### src/rtl/line_window_fetch.sv
`default_nettype none
// +----------------------------------------------------------------------------+
// | line_window_fetch                                                          |
// | Reads the four 9-cell line windows around a candidate point, one board     |
// | cell per cycle, and presents own-stone/blocker vectors to the judge.       |
// | Optional macro: LWF_OCC_CHECK_EN (pre-check that the candidate is empty).  |
// | Revision: 1.0                                                              |
// +----------------------------------------------------------------------------+
module line_window_fetch #(
  parameter int N  = 15,
  parameter int AW = 8
) (
  input  logic          clk,
  input  logic          rst,
  input  logic          start,
  input  logic [3:0]    row,
  input  logic [3:0]    col,
  input  logic          player,
  output logic          ready,
  output logic          busy,
  output logic          rd_en,
  output logic [AW-1:0] rd_addr,
  input  logic [1:0]    rd_data,
  output logic          win_valid,
  output logic [1:0]    win_dir,
  output logic [8:0]    win_a,
  output logic [8:0]    win_b,
  output logic          done,
  output logic          occ
);

  typedef enum logic [2:0] {
    S_IDLE      = 3'd0,
    S_CHECK     = 3'd1,
    S_FETCH     = 3'd2,
    S_EMIT_LAST = 3'd3,
    S_DONE      = 3'd4
  } state_t;

  state_t      state_q, state_d;
  logic [4:0]  slot_q, slot_d;
  logic [3:0]  row_q, col_q;
  logic        player_q;
  logic        pend_q, pend_off_q;
  logic [3:0]  pend_k_q;
  logic [1:0]  pend_dir_q;
  logic [8:0]  acc_a_q, acc_b_q;
  logic        win_valid_q;
  logic [1:0]  win_dir_q;
  logic [8:0]  win_a_q, win_b_q;

  logic              accept;
  logic [1:0]        cur_dir;
  logic [2:0]        cur_j;
  logic [3:0]        cur_k;
  logic signed [5:0] t, dr, dc, r, c;
  logic              on_board;
  logic [AW-1:0]     slot_addr;
  logic [1:0]        own_code;
  logic              cap_a, cap_b;

  assign accept = start && (state_q == S_IDLE);

  // Slot j of a direction maps to window index k, skipping the candidate at k=4.
  assign cur_dir = slot_q[4:3];
  assign cur_j   = slot_q[2:0];
  assign cur_k   = (cur_j < 3'd4) ? {1'b0, cur_j} : ({1'b0, cur_j} + 4'd1);
  assign t       = $signed({2'b00, cur_k}) - 6'sd4;
  assign dr      = (cur_dir == 2'd0) ? 6'sd0 : 6'sd1;

  always_comb begin
    dc = 6'sd1;
    case (cur_dir)
      2'd1:    dc = 6'sd0;
      2'd3:    dc = -6'sd1;
      default: dc = 6'sd1;
    endcase
  end

  assign r         = $signed({2'b00, row_q}) + t * dr;
  assign c         = $signed({2'b00, col_q}) + t * dc;
  assign on_board  = (int'(r) >= 0) && (int'(r) < N) && (int'(c) >= 0) && (int'(c) < N);
  assign slot_addr = AW'(int'(r) * N + int'(c));

`ifdef LWF_OCC_CHECK_EN
  logic          cand_on;
  logic [AW-1:0] cand_addr;
  logic          occ_q, occ_d;
  assign cand_on   = (int'(row_q) < N) && (int'(col_q) < N);
  assign cand_addr = AW'(int'(row_q) * N + int'(col_q));
  assign occ       = occ_q;
`else
  assign occ = 1'b0;
`endif

  always_comb begin
    rd_en   = 1'b0;
    rd_addr = '0;
    if (state_q == S_FETCH && on_board) begin
      rd_en   = 1'b1;
      rd_addr = slot_addr;
    end
`ifdef LWF_OCC_CHECK_EN
    else if (state_q == S_CHECK && slot_q == 5'd0 && cand_on) begin
      rd_en   = 1'b1;
      rd_addr = cand_addr;
    end
`endif
  end

  always_comb begin
    state_d = state_q;
    slot_d  = slot_q;
`ifdef LWF_OCC_CHECK_EN
    occ_d   = occ_q;
`endif
    case (state_q)
      S_IDLE: begin
        if (start) begin
          slot_d = '0;
`ifdef LWF_OCC_CHECK_EN
          occ_d   = 1'b0;
          state_d = S_CHECK;
`else
          state_d = S_FETCH;
`endif
        end
      end
`ifdef LWF_OCC_CHECK_EN
      // Second CHECK cycle sees the candidate's read data.
      S_CHECK: begin
        if (slot_q == 5'd0) begin
          slot_d = 5'd1;
        end else if (cand_on && rd_data != 2'b00) begin
          occ_d   = 1'b1;
          state_d = S_DONE;
        end else begin
          slot_d  = '0;
          state_d = S_FETCH;
        end
      end
`endif
      S_FETCH: begin
        slot_d = slot_q + 5'd1;
        if (slot_q == 5'd31) state_d = S_EMIT_LAST;
      end
      S_EMIT_LAST: state_d = S_DONE;
      S_DONE:      state_d = S_IDLE;
      default:     state_d = S_IDLE;
    endcase
  end

  always_ff @(posedge clk or posedge rst) begin
    if (rst) begin
      state_q <= S_IDLE;
      slot_q  <= '0;
`ifdef LWF_OCC_CHECK_EN
      occ_q   <= 1'b0;
`endif
    end else begin
      state_q <= state_d;
      slot_q  <= slot_d;
`ifdef LWF_OCC_CHECK_EN
      occ_q   <= occ_d;
`endif
    end
  end

  // Off-board cells were never read, so the stale bus value is ignored for them.
  assign own_code = player_q ? 2'b10 : 2'b01;
  assign cap_a    = !pend_off_q && (rd_data == own_code);
  assign cap_b    = pend_off_q || ((rd_data != 2'b00) && (rd_data != own_code));

  always_ff @(posedge clk or posedge rst) begin
    if (rst) begin
      row_q       <= '0;
      col_q       <= '0;
      player_q    <= 1'b0;
      pend_q      <= 1'b0;
      pend_off_q  <= 1'b0;
      pend_k_q    <= '0;
      pend_dir_q  <= '0;
      acc_a_q     <= '0;
      acc_b_q     <= '0;
      win_valid_q <= 1'b0;
      win_dir_q   <= '0;
      win_a_q     <= '0;
      win_b_q     <= '0;
    end else begin
      win_valid_q <= 1'b0;
      if (accept) begin
        row_q    <= row;
        col_q    <= col;
        player_q <= player;
      end
      pend_q     <= (state_q == S_FETCH);
      pend_off_q <= !on_board;
      pend_k_q   <= cur_k;
      pend_dir_q <= cur_dir;
      if (pend_q) begin
        if (pend_k_q == 4'd8) begin
          win_a_q     <= {cap_a, acc_a_q[7:5], 1'b1, acc_a_q[3:0]};
          win_b_q     <= {cap_b, acc_b_q[7:5], 1'b0, acc_b_q[3:0]};
          win_dir_q   <= pend_dir_q;
          win_valid_q <= 1'b1;
        end else begin
          acc_a_q[pend_k_q] <= cap_a;
          acc_b_q[pend_k_q] <= cap_b;
        end
      end
    end
  end

  assign ready     = (state_q == S_IDLE);
  assign busy      = (state_q != S_IDLE);
  assign done      = (state_q == S_DONE);
  assign win_valid = win_valid_q;
  assign win_dir   = win_dir_q;
  assign win_a     = win_a_q;
  assign win_b     = win_b_q;

endmodule
`default_nettype wire

### config.mk
export PLATFORM = asap7
export DESIGN_NAME = line_window_fetch
export DESIGN_NICKNAME = d
export VERILOG_FILES = /design/src/rtl/line_window_fetch.sv
export SDC_FILE = /design/constraint.sdc
export NUM_CORES = 1
export LEC_CHECK = 0
export BUFFER_PORTS_ARGS = -buffer_cell BUFx4_ASAP7_75t_R
export CORE_UTILIZATION = 44
export CORNER = TC
export DETAILED_ROUTE_END_ITERATION = 10
export PLACE_DENSITY_LB_ADDON = 0.05
export SLEW_MARGIN = 20
export SYNTH_ARGS = -nofsm -noshare
export SYNTH_HDL_FRONTEND = slang
export SYNTH_SLANG_ARGS = --single-unit
### constraint.sdc
# times in ps, capacitances in fF
create_clock -name clk -period 1750 [get_ports clk]
set_input_delay 175 -clock clk [delete_from_list [all_inputs] [get_ports clk]]
set_output_delay 175 -clock clk [all_outputs]
set_load 3 [all_outputs]
# Yosys cells after proc, flatten, opt, wreduce, memory -nomap -nowiden
# Index checks and enable logic that the tools add are counted.
# W data, S select, Z words.
# totals
ff_bits,63
output_inout_bits,34
# op_classes
add_sub_neg,6
n_mul,3
n_lt_le_gt_ge,7
n_eq_ne,11
muxes,17
n_bitwise,1
n_reduce_logical,20
# ops
operator,count
$bwmux W9,2
$add A5 B6 Y6,2
$ge A6 B1 Y1 const B,2
$lt A6 B5 Y1 const B,2
$pmux W6 S2,1
$pmux W5 S2,1
$pmux W3 S3,1
$add A8 B6 Y8,1
$logic_and A1 B1 Y1,8
$mul A6 B5 Y8 const B,1
$mux W8,1
$reduce_and A2 Y1,4
$eq A3 B2 Y1 const B,2
$mul A5 B2 Y6,1
$mul A5 B6 Y6,1
$mux W3,2
$add A5 B1 Y5 const B,1
$eq A5 B5 Y1 const B,1
$lt A4 B5 Y1 const B,1
$mux W1,5
$mux W5,1
$sub A4 B3 Y5 const B,1
$add A3 B1 Y4 const B,1
$demux W1 S4,1
19 further kinds,21

# Longest topological paths before layout
# Gate-level depths: netlist (run 1).
# logic_depth
ltp_word,11
depth_mapped,23
mapped_depth_nobuf,22

# Worst setup path after synthesis (run 1)
# Ideal clock, no wire load.
# synth_path
path_kind,flip-flop to output port
startpoint,register slot_q[2]
endpoint,output rd_addr[7]
arrival_ps,850.0
path_slack_ps,725.0
path_stages_with_launch,20
path_buffers,0
cell_sequence,DFFASRHQNx1 OR3x2 INVx4 OR3x2 XNOR2x1 AND2x2 FAx1 INVx1 FAx1 MAJx2 XNOR2x2 FAx1 FAx1 FAx1 INVx1 MAJx2 MAJx2 XNOR2x2 XNOR2x2 AND2x2
# synth_via
elab_chain_len,11
elab_cells_between_ends,19
# synth_lines
item,line_no,rtl
"start, declared",41,"logic [4:0] slot_q, slot_d;"
"start signal, assigned",162,slot_q <= slot_d;
$add A3 B1 Y4 / $lt A3 B3 Y1 (equally long branches),67,"assign cur_k = (cur_j < 3'd4) ? {1'b0, cur_j} : ({1'b0, cur_j} + 4'd1);"
$mux W4 (*),67,
net cur_k[3],55,logic [3:0] cur_k;
$sub A4 B3 Y5 (*),68,"assign t = $signed({2'b00, cur_k}) - 6'sd4;"
"parallel branches: the longest is 7 deep, another holds $mul A6 B5 Y8",n/a,
$mux W8 (*),99,if (state_q == S_FETCH && on_board) begin
"end, declared",22,"output logic [AW-1:0] rd_addr,"
# Mark *: on every way through the listed nets, which the timed path passes.

# Final worst setup path (run 1)
# Ends and elaborated chain as after synthesis.

==> flow_summary.yaml, run 1 <==
die:
  fp-row-count: 42
  floorplan.initialDensity: 0.453
  die_h_um: 13.6
  die_x_um: 13.6
  ios: 48
  core_area_sq_um: 131
  dieArea_sq_um: 185
clock_network:
  clockRootBuffer: "BUFx4_ASAP7_75t_R"
  postCtsHoldBufs: 0
  tritoncts.num_buffers: 9
  cts.clk_slew.worst_paths_ps: 24
  worst_skew_pair.late_latency_ps: 63
  tritoncts: "done"
  post-cts-setup-buffer-count: 0
  cts_buffer_depth: 2
  h_tree_lvl_count: 3
  cts_repair_resize_count: 0
  clock-sinks: 59
synthesis:
  syn-mean-instance-area_sq_um: 0.137
  mappedNetlistArea_sq_um: 59.4
  postSynthCellCount: 433
  sequential_cell_area_fraction_in_the_yosys_report: 0.377
  synth-seq-cells: 59
  synthesis.yosys.warnings: 1
  synth_cell_types: 38
placed_design:
  io_buffers: 45
  dp.final_hpwl_um: 827
  gp_routability_congestion: 0.514
cells_and_area:
  final_net_count: 561
  ff_latch_area_sq_um: 22.4
  mostFrequentLayoutCells: "DFFASRHQNx1_ASAP7_75t_R, TIEHIx1_ASAP7_75t_R, BUFx4_ASAP7_75t_R, INVx1_ASAP7_75t_R, NAND2x1_ASAP7_75t_R"
  multi_input_area_sq_um: 32.8
  fraction_of_layout_instances_using_a_drive_strength_above_1: 0.348
  fill_cells: 747
  antenna_cells_inserted: 0
  area_growth_syn_to_layout_pct: 17.8
setup_path:
  critical_path_required_time_ps: 1575
  type_of_the_worst_setup_path: "reg -> out"
  rrSetupSlack_ps: 1100
  crit_path_end_kind: "output port"
  reg2regPathDepth: 12
  crit-reg2reg-capture: "pend_off_q$_DFF_PP0_"
  worst_ep_arrival_time_ps: 1066
  worstSetupStartpointType: "flop"
  critical_path.max_fanout: 24
  regToRegStartpoint: "slot_q[2]$_DFFE_PP0P_"
worst_hold_path:
  hold_class: "reg -> reg"
  holdPathStages: 1
  hp-start: "win_a[4]$_DFFE_PP0P_"
  hold_path_end: "win_a[4]$_DFFE_PP0P_"
sta:
  final.setup_skew_ps: 3.79
  fin_tns_setup_ps: 0
  grt_setup_unrepaired: "false"
  fin_crit_ps: 1241
  max_freq_ghz: 0.806
  hold_viol: 0
  period_utilisation_layout: 0.709
  timing.final.setup_violations: 0
  max_slew.worst_pin.slew_ps: 218
  final_max_slew_viol_count: 0
  worst_rel_slew_slack: 0.319
outcome:
  status: "complete, no violations"
drt:
  drt.antenna.violating_nets: 0
  detail_route.wl_per_cell_um: 1.74
  remaining_drc_errors: 0
  routed-via-count: 4024
  routed_wl_mm: 1.08
  vias_per_cell: 6.47
  drt_first_pass_iters: 3
  initialDrtViolationCount: 107
grt:
  largest_net_degree_at_the_start_of_global_routing: 25
  first_global_vias: 3676
  global_route_wire_length_before_repair_mm: 1.77
  global_route.overflow_total: 0
  track_usage: 0.0760
run:
  maxCapViolations: 0
final cells by class:
| type | instances | area share |
|---|---|---|
| multi-input cells | 296 | 0.470 |
| inverters | 58 | 0.0380 |
| repair buffers | 48 | 0.0749 |
| well taps | 84 | 0.0350 |
| clock buffers | 10 | 0.0156 |
| flip-flops and latches | 59 | 0.320 |
| tie cells | 61 | 0.0382 |
| clock inverters | 6 | 0.00855 |
flip-flops by register name, indices dropped and copies added (netlist names):
signal      cells
pend_dir_q      2
pend_off_q      1
win_b           8
col_q           4
win_dir         2
pend_q          1
slot_q          5
win_valid       1
pend_k_q        4
acc_a_q         7
row_q           4
player_q        1
state_q         3
win_a           9
acc_b_q         7
per-layer routing:
layer  global-route usage  part of all wire  wire [um]
M2                  0.189              0.43        461
M3                  0.137              0.46        498
M4                 0.0254             0.080         87
M5                 0.0249             0.030         33
M6                      0                 0          0
M7                      0                 0          0
worst max-delay path, stage by stage, from the launching register on:
cell	delay (ps)
DFFASRHQNx1_ASAP7_75t_R	139
OR3x2_ASAP7_75t_R	53
INVx4_ASAP7_75t_R	14
OR3x2_ASAP7_75t_R	44
XNOR2x1_ASAP7_75t_R	42
AND2x2_ASAP7_75t_R	34
FAx1_ASAP7_75t_R	20
INVx1_ASAP7_75t_R	17
FAx1_ASAP7_75t_R	150
MAJx2_ASAP7_75t_R	59
XNOR2x2_ASAP7_75t_R	33
FAx1_ASAP7_75t_R	65
FAx1_ASAP7_75t_R	95
FAx1_ASAP7_75t_R	38
INVx1_ASAP7_75t_R	24
MAJx2_ASAP7_75t_R	33
MAJx2_ASAP7_75t_R	29
XNOR2x2_ASAP7_75t_R	30
XNOR2x2_ASAP7_75t_R	33
AND2x2_ASAP7_75t_R	18
BUFx4_ASAP7_75t_R	28
kinds of logic (layout without fill, tap and decap cells):
kind of cell,Yosys count,after routing,share of synthesized area
buffers and inverters,76,122,0.0683
adders and majority gates,17,17,0.0548
AOI/OAI and AO/OA,108,108,0.199
DFF,59,59,0.377
xor gates and xnor gates,31,31,0.0845
and+or+nand+nor,140,140,0.215
other,2,61,0.00147
synthesized netlist by cell type (all sizes together):
cell type / count / area share
AOI211: 4 / 0.012
AO32: 4 / 0.0079
FA: 14 / 0.048
AND4: 5 / 0.0086
NOR2: 12 / 0.018
XOR2: 6 / 0.016
XNOR2: 25 / 0.068
OR2: 6 / 0.0088
AND2: 21 / 0.031
OR3: 17 / 0.026
AND3: 16 / 0.024
MAJ: 3 / 0.0066
AO31: 2 / 0.0079
OA211: 4 / 0.0079
AO21: 27 / 0.040
NAND2: 51 / 0.075
DFFASRHQN: 59 / 0.38
AND5: 1 / 0.0020
OAI21: 10 / 0.020
BUF: 18 / 0.024
AOI21: 2 / 0.0039
AO22: 2 / 0.0044
AO221: 1 / 0.0025
NOR3: 2 / 0.0054
OA31: 2 / 0.0074
TIELO: 1 / 0.00074
OA21: 50 / 0.086
OR4: 7 / 0.012
NAND3: 2 / 0.0054
TIEHI: 1 / 0.00074
INV: 58 / 0.044
stage by stage:
step,cell area [sq um],hold slack (ps),setup WS (ps),util,std cells
4_1_cts,69.9,55.6,501,0.533,622
3_5_place_dp,68.2,55.9,574,0.521,606
2_1_floorplan,61.9,53.9,725,-,492
5_1_grt,69.9,57.6,467,0.533,622
6_report,69.9,55.3,509,0.533,622
3_3_place_gp,67.7,55.9,587,0.516,604
worst max-delay path by stage:
| stage | startpoint | endpoint | depth (start not counted) | slack (ps) |
|---|---|---|---|---|
| 4_1_cts | slot_q[2]$_DFFE_PP0P_ | rd_addr[7] | 20 | 501 |
| 3_3_place_gp | slot_q[2]$_DFFE_PP0P_ | rd_addr[7] | 20 | 587 |
| 6_report | slot_q[2]$_DFFE_PP0P_ | rd_addr[7] | 20 | 509 |
| 5_1_grt | slot_q[2]$_DFFE_PP0P_ | rd_addr[7] | 20 | 467 |
| 2_1_floorplan | slot_q[2]$_DFFE_PP0P_ | rd_addr[7] | 19 | 725 |
| 3_5_place_dp | slot_q[2]$_DFFE_PP0P_ | rd_addr[7] | 20 | 574 |
Power of run 1 is left out: the tool's default activity adds up to more than one toggle a clock period on the data nets, which glitch-free logic cannot reach.
==> inputs of run 2 (changes only) <==
==> constraint.sdc (replaced) <==
# times in ps, capacitances in fF
create_clock -name clk -period 1140 [get_ports clk]
set_input_delay 114 -clock clk [delete_from_list [all_inputs] [get_ports clk]]
set_output_delay 114 -clock clk [all_outputs]
set_load 3 [all_outputs]
==> run 2 against run 1 <==
Compared with the run above:
- utilization rose by 0.53 points
- via count rose by 0.67%
- non-clock buffer count rose by 9
- first-iteration DRC count rose by 36%
- register-to-register slack got worse by 520 ps
- worst setup slack got worse by 450 ps
- sequential share of layout area fell by 0.32 points
- clock skew rose by 0.16 ps
- final cell count rose by 1.4%
- count of clock-buffer cells in the layout rose by 1
==> flow_summary.yaml, run 2 (synthesis gave the netlist of run 1 again) <==
setup_path:
  worstSetupStartpointType: "flop"
  crit_path_cell_trace: "BUFx3 -> XOR2x2 -> AO32x1 -> AO22x1 -> AO32x1 -> INVx1 -> FAx1 -> INVx1 -> FAx1 -> FAx1 -> BUFx3 -> XNOR2x2 -> FAx1 -> FAx1 -> FAx1 -> INVx1 -> MAJx2 -> MAJx2 -> XNOR2x2 -> XNOR2x2 -> AND2x2 -> BUFx4"
  cp_slowest_cell: "DFFASRHQNx1_ASAP7_75t_R"
  worst_ep_arrival_time_ps: 968
  crit_path_max_incr_delay_ps: 103
  critical_path.max_fanout: 13
  rrSetupSlack_ps: 575
  critical_path_required_time_ps: 1026
  critPathMostFrequentCell: "FAx1_ASAP7_75t_R"
  crit_path_end_kind: "output port"
  type_of_the_worst_setup_path: "reg -> out"
clock_network:
  clock-sinks: 59
  clockRootBuffer: "BUFx4_ASAP7_75t_R"
  cts.clk_slew.worst_paths_ps: 23
  worst_skew_pair.late_latency_ps: 63
  tritoncts: "done"
  cts_buffer_depth: 2
  tritoncts.num_buffers: 9
  postCtsHoldBufs: 0
  h_tree_lvl_count: 3
outcome:
  status: "complete, no violations"
grt:
  first_global_vias: 3731
  track_usage: 0.0780
  global_route.overflow_total: 0
  largest_net_degree_at_the_start_of_global_routing: 26
  global_route_wire_length_before_repair_mm: 1.81
drt:
  remaining_drc_errors: 0
  wirelength_m2_um: 473
  vias_per_cell: 6.42
  detail_route.wl_per_cell_um: 1.75
  routed_wl_mm: 1.10
  dr_wl_m4_um: 84
  initialDrtViolationCount: 145
  drt_first_pass_iters: 2
  drt.antenna.violating_nets: 0
  sum_of_m3_wire_segment_lengths_after_detailed_routing_um: 518
  routed-via-count: 4051
die:
  die_x_um: 13.6
  die_h_um: 13.6
  fp-row-count: 42
  floorplan.initialDensity: 0.453
  ios: 48
  core_area_sq_um: 131
  dieArea_sq_um: 185
sta:
  grt_setup_unrepaired: "false"
  timing.final.setup_violations: 0
  hold_viol: 0
  max_slew.worst_pin.slew_ps: 135
  fin_tns_setup_ps: 0
  final.setup_skew_ps: 3.95
  fin_crit_ps: 1082
  worst_rel_slew_slack: 0.579
  period_utilisation_layout: 0.949
  max_freq_ghz: 0.924
  final_max_slew_viol_count: 0
placed_design:
  io_buffers: 45
  gp_routability_congestion: 0.515
  dp.final_hpwl_um: 848
cells_and_area:
  fill_cells: 703
  area_growth_syn_to_layout_pct: 19.0
  largest_register_ffs: 9
  final_net_count: 570
  fraction_of_layout_instances_using_a_drive_strength_above_1: 0.360
  mostFrequentLayoutCells: "DFFASRHQNx1_ASAP7_75t_R, TIEHIx1_ASAP7_75t_R, BUFx4_ASAP7_75t_R, INVx1_ASAP7_75t_R, NAND2x1_ASAP7_75t_R"
  antenna_cells_inserted: 0
worst_hold_path:
  hold_class: "reg -> reg"
run:
  maxCapViolations: 0
run 2: timing repair:
action / CTS / global route
setup buffers: 1 / 2
gates resized for setup: 0 / 1
pin swaps: 1 / 1
setup endpoints to repair: 1 / 1
run 2: final timing paths:
check / startpoint / to / cells after the start
max: slot_q[0]$_DFFE_PP0P_ / rd_addr[7] / 22
min: win_a[4]$_DFFE_PP0P_ / win_a[4]$_DFFE_PP0P_ / 1
max reg2reg: slot_q[1]$_DFFE_PP0P_ / pend_off_q$_DFF_PP0_ / 13
min reg2reg: win_a[4]$_DFFE_PP0P_ / win_a[4]$_DFFE_PP0P_ / 1
max in group asynchronous: rst / slot_q[1]$_DFFE_PP0P_ / 3
min in group asynchronous: rst / win_a[5]$_DFFE_PP0P_ / 2
run 2: per-layer routing:
layer / part of all wire / track usage / up-vias
M1: - / - / 1548
M2: 0.43 / 0.198 / 2295
M3: 0.47 / 0.141 / 176
M4: 0.076 / 0.0265 / 32
M5: 0.024 / 0.0206 / 0
M6: 0 / 0 / 0
M7: 0 / 0 / -
run 2: layout make-up:
cell class	count	area, sq um	area share
clock buffer	11	1.17	0.0165
clock inverter	5	0.452	0.00640
inverter	58	2.67	0.0378
multi-input combinational	296	32.8	0.465
sequential	59	22.4	0.317
tap	84	2.45	0.0347
tie	61	2.67	0.0378
timing repair buffer	57	5.99	0.0849
run 2: per-stage QoR:
stage	instances	util	hold WS [ps]	setup slack, ps	cell area, sq um
final	631	0.539	56.1	57.8	70.6
after global placement	610	0.520	55.9	72.6	68.2
after detailed placement	612	0.524	56.2	52.3	68.7
after global routing	631	0.539	57.7	18.8	70.6
after CTS	629	0.537	55.9	25.0	70.4
after floorplan	492	-	53.9	176	61.9
run 2: critical path, delay by kind of cell, from the launching register on:
kind,cells,cell delay [ps]
adders and majority gates,8,403
buffers and inverters,6,159
xor gates and xnor gates,4,130
DFF,1,103
AOI/OAI and AO/OA,3,89
and+or+nand+nor,1,18
Power of run 2 is left out for the same reason.
